--- src/rtl/cra_launch_pkg.sv ---
// Shared types and constants for the CRA launch sequencer.
package cra_launch_pkg;

    localparam int unsigned CRA_WORD_W = 64;
    localparam int unsigned CRA_ADDR_W = 4;

    localparam int unsigned DEF_START_ADDR    = 1;
    localparam int unsigned DEF_IRQ_EN_ADDR   = 2;
    localparam int unsigned DEF_IRQ_STAT_ADDR = 3;
    localparam int unsigned DEF_RESULT_ADDR   = 4;
    localparam int unsigned DEF_ARG_BASE      = 5;

    typedef enum logic [2:0] {
        ST_IDLE      = 3'd0,
        ST_WR_IRQEN  = 3'd1,
        ST_WR_ARG    = 3'd2,
        ST_WR_START  = 3'd3,
        ST_WAIT_IRQ  = 3'd4,
        ST_RD_RESULT = 3'd5,
        ST_CLR_IRQ   = 3'd6,
        ST_DONE      = 3'd7
    } cra_launch_state_t;

    function automatic logic [31:0] sat_inc32(input logic [31:0] v);
        return (v == 32'hFFFF_FFFF) ? v : v + 32'd1;
    endfunction

endpackage

--- src/rtl/cra_launch_ctrl.sv ---
// Launch sequencer driving an HLS component's CRA slave: program args, start, await irq, read result.
// Optional watchdog compiled in with `define CRA_LAUNCH_TIMEOUT_EN.
module cra_launch_ctrl
    import cra_launch_pkg::*;
#(
    parameter int unsigned NUM_ARGS       = 2,
    parameter int unsigned START_ADDR     = DEF_START_ADDR,
    parameter int unsigned IRQ_EN_ADDR    = DEF_IRQ_EN_ADDR,
    parameter int unsigned IRQ_STAT_ADDR  = DEF_IRQ_STAT_ADDR,
    parameter int unsigned RESULT_ADDR    = DEF_RESULT_ADDR,
    parameter int unsigned ARG_BASE       = DEF_ARG_BASE,
    parameter int unsigned READ_LATENCY   = 1,
    parameter int unsigned TIMEOUT_CYCLES = 32'd16777216
) (
    input  logic                           clock,
    input  logic                           reset,
    input  logic                           start_valid,
    output logic                           start_ready,
    input  logic [NUM_ARGS*CRA_WORD_W-1:0] start_args,
    output logic                           result_valid,
    input  logic                           result_ready,
    output logic [CRA_WORD_W-1:0]          result_data,
    output logic [31:0]                    result_cycles,
    output logic                           result_timeout,
    output logic                           busy,
    input  logic                           done_irq,
    output logic                           avs_cra_read,
    output logic                           avs_cra_write,
    output logic [CRA_ADDR_W-1:0]          avs_cra_address,
    output logic [CRA_WORD_W-1:0]          avs_cra_writedata,
    output logic [7:0]                     avs_cra_byteenable,
    input  logic [CRA_WORD_W-1:0]          avs_cra_readdata
);

    localparam int unsigned LAT_W = $clog2(READ_LATENCY + 1);

`ifdef CRA_LAUNCH_TIMEOUT_EN
    localparam logic WDOG_EN = 1'b1;
`else
    localparam logic WDOG_EN = 1'b0;
`endif

    cra_launch_state_t             state_r, state_s;
    logic [CRA_ADDR_W-1:0]         arg_idx_r, arg_idx_s;
    logic [31:0]                   cnt_r, cnt_s, cnt_inc_s;
    logic [LAT_W-1:0]              lat_r, lat_s;
    logic [NUM_ARGS*CRA_WORD_W-1:0] args_r, args_s;
    logic                          timeout_r, timeout_s, timeout_hit_s;
    logic [CRA_WORD_W-1:0]         data_r, data_s;
    logic                          start_ready_r, busy_r, valid_r;
    logic                          rd_r, rd_s, wr_r, wr_s;
    logic [CRA_ADDR_W-1:0]         addr_r, addr_s;
    logic [CRA_WORD_W-1:0]         wdata_r, wdata_s;
    logic [7:0]                    be_r;

    // Next-state, datapath next values and next CRA bus values (registered below).
    always_comb begin
        state_s       = state_r;
        arg_idx_s     = arg_idx_r;
        cnt_s         = cnt_r;
        cnt_inc_s     = sat_inc32(cnt_r);
        lat_s         = lat_r;
        args_s        = args_r;
        timeout_s     = timeout_r;
        timeout_hit_s = 1'b0;
        data_s        = data_r;
        rd_s          = 1'b0;
        wr_s          = 1'b0;
        addr_s        = '0;
        wdata_s       = '0;

        case (state_r)
            ST_IDLE: begin
                if (start_valid && start_ready_r) begin
                    state_s   = ST_WR_IRQEN;
                    args_s    = start_args;
                    arg_idx_s = '0;
                    cnt_s     = 32'd0;
                    timeout_s = 1'b0;
                    data_s    = '0;
                end else begin
                    state_s = ST_IDLE;
                end
            end
            ST_WR_IRQEN: begin
                state_s   = ST_WR_ARG;
                arg_idx_s = '0;
            end
            ST_WR_ARG: begin
                if (arg_idx_r == CRA_ADDR_W'(NUM_ARGS - 1)) begin
                    state_s = ST_WR_START;
                end else begin
                    arg_idx_s = arg_idx_r + 4'd1;
                end
            end
            ST_WR_START: state_s = ST_WAIT_IRQ;
            ST_WAIT_IRQ: begin
                cnt_s         = cnt_inc_s;
                timeout_hit_s = WDOG_EN && (cnt_inc_s >= TIMEOUT_CYCLES);
                // done_irq has priority over a simultaneous watchdog expiry
                if (done_irq) begin
                    state_s = ST_RD_RESULT;
                    lat_s   = '0;
                end else if (timeout_hit_s) begin
                    state_s   = ST_CLR_IRQ;
                    timeout_s = 1'b1;
                end else begin
                    state_s = ST_WAIT_IRQ;
                end
            end
            ST_RD_RESULT: begin
                if (lat_r == LAT_W'(READ_LATENCY)) begin
                    data_s  = avs_cra_readdata;
                    state_s = ST_CLR_IRQ;
                end else begin
                    lat_s = lat_r + LAT_W'(1);
                end
            end
            ST_CLR_IRQ: state_s = ST_DONE;
            ST_DONE: begin
                if (result_ready) begin
                    state_s = ST_IDLE;
                end else begin
                    state_s = ST_DONE;
                end
            end
            default: state_s = ST_IDLE;
        endcase

        // Bus values for the upcoming cycle; args shift down so word 0 is always the next to send.
        case (state_s)
            ST_WR_IRQEN: begin
                wr_s    = 1'b1;
                addr_s  = CRA_ADDR_W'(IRQ_EN_ADDR);
                wdata_s = 64'd1;
            end
            ST_WR_ARG: begin
                wr_s    = 1'b1;
                addr_s  = CRA_ADDR_W'(ARG_BASE) + arg_idx_s;
                wdata_s = args_r[CRA_WORD_W-1:0];
                args_s  = args_r >> CRA_WORD_W;
            end
            ST_WR_START: begin
                wr_s    = 1'b1;
                addr_s  = CRA_ADDR_W'(START_ADDR);
                wdata_s = 64'd1;
            end
            ST_RD_RESULT: begin
                if (state_r == ST_WAIT_IRQ) begin
                    rd_s   = 1'b1;
                    addr_s = CRA_ADDR_W'(RESULT_ADDR);
                end else begin
                    rd_s = 1'b0;
                end
            end
            ST_CLR_IRQ: begin
                wr_s    = 1'b1;
                addr_s  = CRA_ADDR_W'(IRQ_STAT_ADDR);
                wdata_s = 64'd1;
            end
            default: begin
                rd_s = 1'b0;
                wr_s = 1'b0;
            end
        endcase
    end

    // State, datapath and output registers with synchronous reset.
    always_ff @(posedge clock) begin
        if (reset) begin
            state_r       <= ST_IDLE;
            arg_idx_r     <= '0;
            cnt_r         <= 32'd0;
            lat_r         <= '0;
            args_r        <= '0;
            timeout_r     <= 1'b0;
            data_r        <= '0;
            start_ready_r <= 1'b0;
            busy_r        <= 1'b0;
            valid_r       <= 1'b0;
            rd_r          <= 1'b0;
            wr_r          <= 1'b0;
            addr_r        <= '0;
            wdata_r       <= '0;
            be_r          <= 8'h00;
        end else begin
            state_r       <= state_s;
            arg_idx_r     <= arg_idx_s;
            cnt_r         <= cnt_s;
            lat_r         <= lat_s;
            args_r        <= args_s;
            timeout_r     <= timeout_s;
            data_r        <= data_s;
            start_ready_r <= (state_s == ST_IDLE);
            busy_r        <= (state_s != ST_IDLE);
            valid_r       <= (state_s == ST_DONE);
            rd_r          <= rd_s;
            wr_r          <= wr_s;
            addr_r        <= addr_s;
            wdata_r       <= wdata_s;
            be_r          <= (rd_s || wr_s) ? 8'hFF : 8'h00;
        end
    end

    assign start_ready        = start_ready_r;
    assign busy               = busy_r;
    assign result_valid       = valid_r;
    assign result_data        = data_r;
    assign result_cycles      = cnt_r;
    assign result_timeout     = timeout_r;
    assign avs_cra_read       = rd_r;
    assign avs_cra_write      = wr_r;
    assign avs_cra_address    = addr_r;
    assign avs_cra_writedata  = wdata_r;
    assign avs_cra_byteenable = be_r;

endmodule

--- config.mk ---
export PLATFORM = ihp-sg13g2
export DESIGN_NAME = cra_launch_ctrl
export DESIGN_NICKNAME = d
export VERILOG_FILES = /design/src/rtl/cra_launch_pkg.sv /design/src/rtl/cra_launch_ctrl.sv
export SDC_FILE = /design/constraint.sdc
export NUM_CORES = 1
export LEC_CHECK = 0
export ABC_AREA = 1
export BUFFER_PORTS_ARGS = -buffer_cell sg13g2_buf_2
export CAP_MARGIN = 40
export CELL_PAD_IN_SITES_DETAIL_PLACEMENT = 0
export CELL_PAD_IN_SITES_GLOBAL_PLACEMENT = 1
export CORE_MARGIN = 35
export CORE_UTILIZATION = 35
export CTS_CLUSTER_DIAMETER = 100
export DETAILED_ROUTE_END_ITERATION = 10
export GPL_TIMING_DRIVEN = 0
export PLACE_DENSITY_LB_ADDON = 0.1
export SLEW_MARGIN = 0
export SYNTH_ARGS = -nofsm -noshare
export SYNTH_HDL_FRONTEND = slang
export SYNTH_SLANG_ARGS = --single-unit
--- constraint.sdc ---
create_clock -name clock -period 6.3 [get_ports clock]
set_input_delay 0.63 -clock clock [delete_from_list [all_inputs] [get_ports clock]]
set_output_delay 0.63 -clock clock [all_outputs]
set_load 0.01 [all_outputs]
==> results of run 1 <==
==> sequential cells by signal, summed over array words and instances, names as in the netlist <==
name / count
arg_idx_r: 4
args_r: 128
avs_cra_address: 4
avs_cra_byteenable: 1
avs_cra_read: 1
avs_cra_write: 1
avs_cra_writedata: 64
busy: 1
lat_r: 1
result_cycles: 32
result_data: 64
result_valid: 1
start_ready: 1
state_r: 3
==> cells in the final DEF, fill, tap and decap left out, drive strengths merged <==
master and count:
and2 1, nand4 6, tielo 1, dfrbpq 306, nor2b 3, buf 632, xnor2 5, a21oi 205
nand2b 13, inv 94, nor4 2, nand3 49, nor2 194, nor3 11, o21ai 42, and3 65
a21o 1, nand3b 1, a22oi 27, xor2 2, tiehi 306, nand2 211, a221oi 39
==> final cells by class <==
| class | instances | area, um2 | area share |
|---|---|---|---|
| tie cells | 307 | 2230 | 0.0679 |
| inverters | 91 | 495 | 0.0151 |
| plain buffers | 110 | 847 | 0.0258 |
| clock buffers | 49 | 2030 | 0.0618 |
| clock inverters | 3 | 21.8 | 0.000664 |
| repair buffers | 473 | 4110 | 0.125 |
| multi-input cells | 877 | 8090 | 0.247 |
| flip-flops and latches | 306 | 15000 | 0.457 |
==> where the power goes <==
group / total, mW / switching, mW / internal, mW
clock: 1.61 / 0.578 / 1.03
combinational: 0.343 / 0.221 / 0.122
sequential: 2.76 / 0.0230 / 2.74
total: 4.71 / 0.821 / 3.88
==> worst max-delay path, cell delays in order (launching register included) <==
cell and delay (ns):
dfrbpq_1 0.23, nand3_1 0.20, nor3_2 0.12, nand4_1 0.24
nor3_2 0.14, nand4_1 0.23, nor3_2 0.14, nand4_1 0.24
nor3_2 0.18, nand4_1 0.23, nor3_2 0.13, nand4_1 0.13
nand2_2 0.13, buf_8 0.11, buf_1 0.24, nand2_2 0.10
a21oi_2 0.06
==> stage by stage <==
stage                     worst slack (ns)  area [um2]  hold WS, ns   util  cells
after floorplan                       4.02       26700        0.264      -   1691
after global routing                  2.90       32800        0.287  0.476   2216
after global placement                3.38       30000        0.270  0.436   2063
after detailed placement              3.16       30800        0.274  0.447   2164
final                                 3.31       32800        0.277  0.476   2216
after CTS                             3.27       32800        0.278  0.476   2216
==> synthesized netlist by cell type <==
cell      number
a21o_1         1
inv_1         91
and3_1        65
buf_8          3
nor4_1         2
nor2b_1        3
nor2_1       194
nand3_1       49
nor3_1         6
nand4_1        6
nand2b_1      13
a21oi_2       30
tiehi          1
xnor2_1        5
a22oi_1       27
o21ai_1       42
nand2_1      180
buf_1        107
dfrbpq_1     306
nand2_2       31
a221oi_1      39
nand3b_1       1
tielo          1
nor3_2         5
a21oi_1      175
xor2_1         2
and2_1         1
==> logic make-up after synthesis <==
logic type / Yosys count
other: 2
AO/OA/AOI/OAI: 314
AND/OR/NAND/NOR: 556
flip-flops: 306
XOR/XNOR: 7
buffers and inverters: 201
==> metal layers <==
layer / GRT usage / routed length, um
Metal2: 0.192 / 37600
Metal3: 0.132 / 31400
Metal4: 0.000673 / 827
Metal5: 0 / 0
==> final timing paths <==
check             slack [ns]                     startpoint                               end  depth (start not counted)
hold / removal          0.28        args_r[32]$_SDFFE_PP0P_  avs_cra_writedata[32]$_SDFF_PP0_                          1
setup reg to reg        3.31  result_cycles[1]$_SDFFE_PP0P_    result_cycles[25]$_SDFFE_PP0P_                         16
hold reg to reg         0.28        args_r[32]$_SDFFE_PP0P_  avs_cra_writedata[32]$_SDFF_PP0_                          1
setup / recovery        3.31  result_cycles[1]$_SDFFE_PP0P_    result_cycles[25]$_SDFFE_PP0P_                         16
==> flow_summary_export.csv, run 1 <==
group,metric,value,unit
placement,port_buffers,372,
sta,min_period,2.99,ns
power_and_ir_drop,ir_drop,5.09,mV
synth,synth_cells,1386,
worst_setup_path,end_kind,"flop",
sta,tightestPinTransition,0.309,ns
cts,clk_pin_slew,0.03,ns
floorplan,die_w,334,um
synth,synth.area.mux_share,0,
synth,yosys_warnings,1,
sta,slew-limit-headroom,0.877,
floorplan,core_area,68900,um2
floorplan,num_io_pins,375,
global_routing,grt_pass1_wl,98300,um
cts,cts-root-buf,"buf_8",
finish,nets,2411,
floorplan,rows,69,
power_and_ir_drop,power.total,4.71,mW
worst_setup_path,crit_arrival,3.18,ns
placement,dp_hpwl,58200,um
sta,finalCritPeriodShare,0.474,
drt,drc,0,
min_path,hold_path.class,"reg2reg",
global_routing,grt_max_degree,9,
worst_setup_path,path_max_fanout,8,
synth,yosys.area_share.simple,0.193,
finish,layout-drive-gt1-share,0.222,
synth,synth_xor_area_frac,0.00416,
synth,seq_area_frac_synth,0.613,
synth,synth_top_cell_by_area,"dfrbpq_1",
sta,fmax,0.335,GHz
global_routing,grt_usage,0.0797,
synth,ys_types,27,
drt,vias,11382,
global_routing,grt_overflow,0,
floorplan,dieArea,112000,um2
drt,drt-wirelength-per-cell,31.5,um
drt,first_pass_iters,4,
sta,slew_viol_final,0,
sta,drv_fanout,0,
flow_run,maxCapViolCount,0,
outcome,status,"complete, no violations",
drt,ant_nets,0,
synth,mappedNetlistArea,24400,um2
cts,holdBufCountCts,0,
synth,syn_avg_cell_area,17.6,um2
synth,synth_compound_area_frac,0.134,
synth,synth_comb_area_leader,"simple AND/OR/NAND/NOR gates",
worst_setup_path,start_kind,"flop",
sta,setup_viol,0,
floorplan,nWellTaps,0,
power_and_ir_drop,leakagePower,2400,nW
cts,clkSinkCount,306,
cts,cts_resized,0,
cts,cts_buffers,48,
drt,wirelength,69900,um
cts,cts_max_level,3,
drt,drt_iter0_drc,510,
synth,ys_ff_latch,306,
worst_setup_path,path_class,"reg2reg",
global_routing,antenna_found_initial,0,
finish,n_fill_cell,4145,
synth,synth_area_leaders,"dfrbpq_1 (61%), a21oi_1 (6.5%), nor2_1 (5.8%), nand2_1 (5.3%), and3_1 (3.4%)",
global_routing,first_global_vias,12209,
sta,skew,0.00900,ns
finish,syn2layout_area_growth,34.2,%
cts,cts_tree,"done",
sta,grt_setup_unrepaired,"false",
worst_setup_path,crit_required,6.50,ns
finish,diodes,0,
placement,gp_congestion,0.539,
sta,setup_tns,0,ns
cts,clk_latency,0.33,ns
power_and_ir_drop,p_per_area,143,nW/um2
synth,synth_top_area_share,0.613,
floorplan,die_height,334,um
drt,viasPerCell,5.14,
sta,finalHoldViolations,0,
cts,cts_buffer_depth,3,
floorplan,start_util,0.355,
cts,postCtsSetupRepairBufs,0,
Power figures use the tool's default switching activity.
==> run 2: changes to the inputs <==
==> constraint.sdc (replaced) <==
create_clock -name clock -period 2.85 [get_ports clock]
set_input_delay 0.285 -clock clock [delete_from_list [all_inputs] [get_ports clock]]
set_output_delay 0.285 -clock clock [all_outputs]
set_load 0.01 [all_outputs]
==> flow_summary_export.csv, run 2 (synthesized netlist as in run 1, its figures left out) <==
group,metric,value,unit
floorplan,nWellTaps,0,
power_and_ir_drop,p_comb_frac,0.073,
floorplan,die_height,334,um
sta,skew,0.00832,ns
finish,seq_area,15000,um2
finish,multi_input_area,8090,um2
finish,final_cell_mix,"buf_2 (380), dfrbpq_1 (306), tiehi (306)",
cts,cts_max_level,3,
finish,diodes,0,
worst_setup_path,path_max_fanout,8,
worst_setup_path,crit_arrival,2.82,ns
worst_setup_path,r2r_cells,18,
worst_setup_path,reg2reg_from,"result_cycles[0]$_SDFFE_PP0P_",
drt,drc,0,
finish,top_register,"args_r",
power_and_ir_drop,p_int,8.59,mW
cts,holdBufCountCts,0,
finish,largest_register_ffs,128,
finish,final_cell_count_no_fill,2227,
finish,layout-drive-gt1-share,0.225,
power_and_ir_drop,swShare,0.175,
global_routing,grt_pass1_wl,98300,um
finish,syn2layout_area_growth,34.6,%
finish,nets,2422,
floorplan,die_w,334,um
cts,clk_pin_slew,0.03,ns
min_path,hold_path_startpoint,"avs_cra_readdata[56]",
cts,clk_latency,0.32,ns
drt,drt-wirelength-per-cell,31.5,um
power_and_ir_drop,leakagePower,2390,nW
global_routing,grt_max_degree,9,
power_and_ir_drop,ir_drop,11.4,mV
power_and_ir_drop,p_seq_frac,0.586,
cts,clkSinkCount,306,
global_routing,antenna_found_initial,0,
min_path,hold_path.class,"in2reg",
outcome,status,"complete, no violations",
floorplan,core_area,68900,um2
power_and_ir_drop,p_switching,1.82,mW
global_routing,grt_usage,0.0797,
sta,slew_viol_final,0,
sta,tightestPinTransition,0.309,ns
flow_run,maxCapViolCount,0,
placement,dpl.cell_count,2164,
drt,first_pass_iters,5,
sta,setup_viol,0,
power_and_ir_drop,p_clk_frac,0.341,
placement,port_buffers,372,
sta,fmax,0.381,GHz
cts,cts_buffer_depth,3,
worst_setup_path,end_kind,"flop",
sta,setup_tns,0,ns
cts,cts_tree,"done",
worst_setup_path,crit_required,3.05,ns
global_routing,first_global_vias,12220,
placement,dp_hpwl,58200,um
sta,finalHoldViolations,0,
finish,n_fill_cell,4143,
sta,slew-limit-headroom,0.877,
floorplan,rows,69,
placement,gp_congestion,0.539,
floorplan,dieArea,112000,um2
worst_setup_path,start_kind,"flop",
drt,vias,11474,
sta,min_period,2.62,ns
drt,ant_nets,0,
finish,final_common_cell,"buf_2",
cts,cts_buffers,48,
drt,wirelength,70100,um
power_and_ir_drop,p_per_area,316,nW/um2
sta,drv_fanout,0,
floorplan,start_util,0.355,
worst_setup_path,crit_start,"result_cycles[0]$_SDFFE_PP0P_",
worst_setup_path,path_class,"reg2reg",
drt,viasPerCell,5.15,
global_routing,grt_overflow,0,
drt,drt_iter0_drc,523,
min_path,hold_depth,3,
sta,finalCritPeriodShare,0.920,
floorplan,num_io_pins,375,
cts,cts-root-buf,"buf_8",
[run 2: cell count changes in the layout (fill, tap and decap cells not counted)]
cell / delta
buf_1: +3
buf_2: +8
inv_1: -1
inv_2: +1
[run 2: layout make-up]
class,instances,share of cell area
Buffer,110,0.0258
Clock buffer,49,0.0616
Clock inverter,3,0.000662
Inverter,91,0.0151
Multi-Input combinational cell,877,0.246
Sequential cell,306,0.456
Tie cell,307,0.0677
Timing Repair Buffer,484,0.128
[run 2: path summary, 6_finish.rpt]
kind	endpoint	slack [ns]
setup / recovery	result_cycles[25]$_SDFFE_PP0P_	0.23
hold / removal	result_data[56]$_SDFFE_PP0P_	0.14
setup reg to reg	result_cycles[25]$_SDFFE_PP0P_	0.23
hold reg to reg	avs_cra_writedata[32]$_SDFF_PP0_	0.28
[run 2: critical path, stage by stage (launching register included)]
cell,delay [ns]
dfrbpq_1,0.24
nand3_1,0.20
nor3_2,0.13
nand4_1,0.18
nor3_2,0.13
nand4_1,0.11
buf_2,0.11
nor3_2,0.10
nand4_1,0.18
nor3_2,0.16
nand4_1,0.11
buf_2,0.11
nor3_2,0.09
nand4_1,0.13
nand2_2,0.13
buf_8,0.11
buf_2,0.16
nand2_2,0.08
a21oi_2,0.06
[run 2: power groups by stage]
stage / Clock [mW] / Sequential (mW) / Combinational (mW)
after global routing: 3.75 / 6.11 / 0.863
after floorplan: 0 / 6.14 / 0.376
final: 3.55 / 6.10 / 0.762
after CTS: 3.61 / 6.10 / 0.771
after detailed placement: 0 / 6.15 / 0.767
after global placement: 0 / 6.14 / 0.698
[run 2: repair_timing]
item / CTS / global route
resized for setup: 3 / 4
setup buffers: 2 / 9
setup endpoints to repair: 24 / 102
pin swaps: 2 / 4
[run 2: metrics by stage]
step / total power [mW] / hold slack (ns) / setup slack [ns] / area, um2 / util
floorplan: 6.52 / 0.264 / 0.572 / 26700 / -
global placement: 6.84 / 0.270 / 0.157 / 30000 / 0.436
detailed placement: 6.91 / 0.274 / -0.168 / 30800 / 0.447
CTS: 10.5 / 0.0918 / 0.0653 / 32800 / 0.477
global route: 10.7 / 0.0856 / -0.00273 / 32900 / 0.478
finish: 10.4 / 0.140 / 0.227 / 32900 / 0.478
[run 2: metal layers]
layer | up-vias | track usage | wire [um]
Metal5 | - | 0 | 0
Metal4 | 0 | 0.000673 | 939
Metal3 | 144 | 0.132 | 31400
Metal2 | 5069 | 0.192 | 37800
Metal1 | 6261 | - | -
==> run 3: changes to the inputs <==
--- a/config.mk
+++ b/config.mk
@@ -8,7 +8,7 @@
 export ABC_AREA = 1
 export BUFFER_PORTS_ARGS = -buffer_cell sg13g2_buf_2
 export CAP_MARGIN = 40
-export CELL_PAD_IN_SITES_DETAIL_PLACEMENT = 0
+export CELL_PAD_IN_SITES_DETAIL_PLACEMENT = 1
 export CELL_PAD_IN_SITES_GLOBAL_PLACEMENT = 1
 export CORE_MARGIN = 35
 export CORE_UTILIZATION = 35
==> flow_summary_export.csv, run 3 (synthesized netlist as in run 1, its figures left out) <==
group,metric,value,unit
drt,wl_metal4,1260,um
worst_setup_path,cpPeakStageDelay,0.24,ns
drt,viasPerCell,5.25,
worst_setup_path,start_kind,"flop",
finish,top_register,"args_r",
cts,holdBufCountCts,0,
drt,wl_metal3,32500,um
worst_setup_path,crit_arrival,2.79,ns
sta,drv_fanout,0,
finish,final_cell_mix,"buf_2 (375), dfrbpq_1 (306), tiehi (306)",
sta,tightestPinTransition,0.325,ns
power_and_ir_drop,p_int,8.64,mW
power_and_ir_drop,power.total,10.5,mW
finish,nets,2421,
drt,wirelength,73500,um
global_routing,first_global_vias,12483,
cts,cts_buffer_depth,3,
placement,post_dp_cell_area,30800,um2
cts,cts-root-buf,"buf_8",
sta,skew,0.0101,ns
worst_setup_path,worst-path-buf-inv,2,
power_and_ir_drop,leakagePower,2210,nW
drt,drt_iter0_drc,530,
finish,diodes,0,
power_and_ir_drop,p_comb_frac,0.074,
floorplan,nWellTaps,0,
outcome,status,"complete, no violations",
sta,setup_viol,0,
sta,min_period,2.60,ns
placement,gp_congestion,0.539,
min_path,hold_path.class,"in2reg",
drt,ant_nets,0,
drt,drc,0,
worst_setup_path,crit_required,3.05,ns
placement,pre_cts_slack,-0.206,ns
global_routing,grt_max_degree,9,
worst_setup_path,worstPathCellList,"nand3_1 > nor3_2 > nand4_1 > nor3_2 > nand4_1 > nor3_2 > nand4_1 > nor3_2 > nand4_1 > nor3_2 > nand4_1 > nand2_2 > buf_8 > buf_4 > nand2_2 > a21oi_2",
drt,first_pass_iters,4,
global_routing,grt_usage,0.0835,
cts,cts_buffers,48,
placement,dp_hpwl,61100,um
cts,clkSinkCount,306,
floorplan,num_io_pins,375,
global_routing,grt_pass1_wl,103000,um
power_and_ir_drop,swShare,0.177,
sta,setup_tns,0,ns
sta,slew_viol_final,0,
sta,hold_ws,0.140,ns
power_and_ir_drop,p_seq_frac,0.581,
finish,final_common_cell,"buf_2",
finish,n_fill_cell,4768,
cts,clk_pin_slew,0.03,ns
floorplan,die_w,334,um
cts,cts_tree,"done",
finish,syn2layout_area_growth,34.8,%
floorplan,core_area,68900,um2
drt,top_layer_used,"Metal4",
cts,cts_max_level,3,
power_and_ir_drop,p_switching,1.86,mW
power_and_ir_drop,ir_drop,4.68,mV
global_routing,grt_overflow,0,
sta,slew-limit-headroom,0.870,
floorplan,die_height,334,um
finish,layout-drive-gt1-share,0.224,
drt,vias,11669,
floorplan,start_util,0.355,
worst_setup_path,crit_family,"simple AND/OR/NAND/NOR gates",
finish,final_cell_count_no_fill,2224,
placement,dpl.cell_count,2164,
drt,metal2_length,39800,um
flow_run,maxCapViolCount,0,
sta,setup_ws,0.254,ns
finish,design_area,32900,um2
worst_setup_path,crit_path_top_delay_cell,"dfrbpq_1",
sta,finalHoldViolations,0,
power_and_ir_drop,p_per_area,319,nW/um2
floorplan,dieArea,112000,um2
cts,clk_latency,0.32,ns
worst_setup_path,path_class,"reg2reg",
placement,port_buffers,372,
finish,postLayoutCoreUtil,0.478,
sta,fmax,0.385,GHz
worst_setup_path,end_kind,"flop",
worst_setup_path,path_max_fanout,8,
finish,largest_register_ffs,128,
floorplan,rows,69,
global_routing,antenna_found_initial,0,
drt,drt-wirelength-per-cell,33.1,um
sta,finalCritPeriodShare,0.911,
power_and_ir_drop,p_clk_frac,0.345,
-- run 3: cell types whose count changed in the layout (fill, tap and decap cells not counted) --
cell,change
buf_16,+1
buf_1,+1
inv_1,-2
inv_4,-1
buf_2,-5
buf_4,+3
-- run 3: power groups by stage --
stage	combinational (mW)	clock (mW)	sequential, mW
floorplan	0.376	0	6.14
CTS	0.782	3.67	6.10
detailed placement	0.778	0	6.15
finish	0.774	3.62	6.10
global placement	0.698	0	6.14
global route	0.876	3.83	6.11
-- run 3: cell type report --
class                   count  area, um2  area share
tie cells                 307       2230      0.0677
clock buffers              50       2070      0.0629
flip-flops and latches    306      15000       0.455
inverters                  91        497      0.0151
plain buffers             110        847      0.0257
repair buffers            483       4210       0.128
multi-input cells         877       8090       0.246
-- run 3: what timing repair did --
item | in CTS | in global routing
endpoints found under the hold margin | 0 | 0
setup endpoints to repair | 24 | 134
resized for setup | 0 | 10
pin swaps | 1 | 4
setup buffers | 3 | 7
-- run 3: path summary, 6_finish.rpt --
path                                                    start                          endpoint  slack [ns]  cells past startpoint
worst max-delay path            result_cycles[1]$_SDFFE_PP0P_    result_cycles[12]$_SDFFE_PP0P_        0.25                     16
worst min-delay path                     avs_cra_readdata[14]      result_data[14]$_SDFFE_PP0P_        0.14                      3
worst max register to register  result_cycles[1]$_SDFFE_PP0P_    result_cycles[12]$_SDFFE_PP0P_        0.25                     16
worst min register to register        args_r[54]$_SDFFE_PP0P_  avs_cra_writedata[54]$_SDFF_PP0_        0.28                      1
-- run 3: metal layers --
layer | vias to the layer above | track usage
Metal5 | - | 0
Metal4 | 0 | 0.000785
Metal3 | 126 | 0.133
Metal2 | 5287 | 0.207
Metal1 | 6256 | -
-- run 3: worst min-delay path: cells and delay by family --
kind | cells | cell delay, ns
AOI/OAI and AO/OA | 1 | 0.05
buffers and inverters | 1 | 0.06
and+or+nand+nor | 1 | 0.04
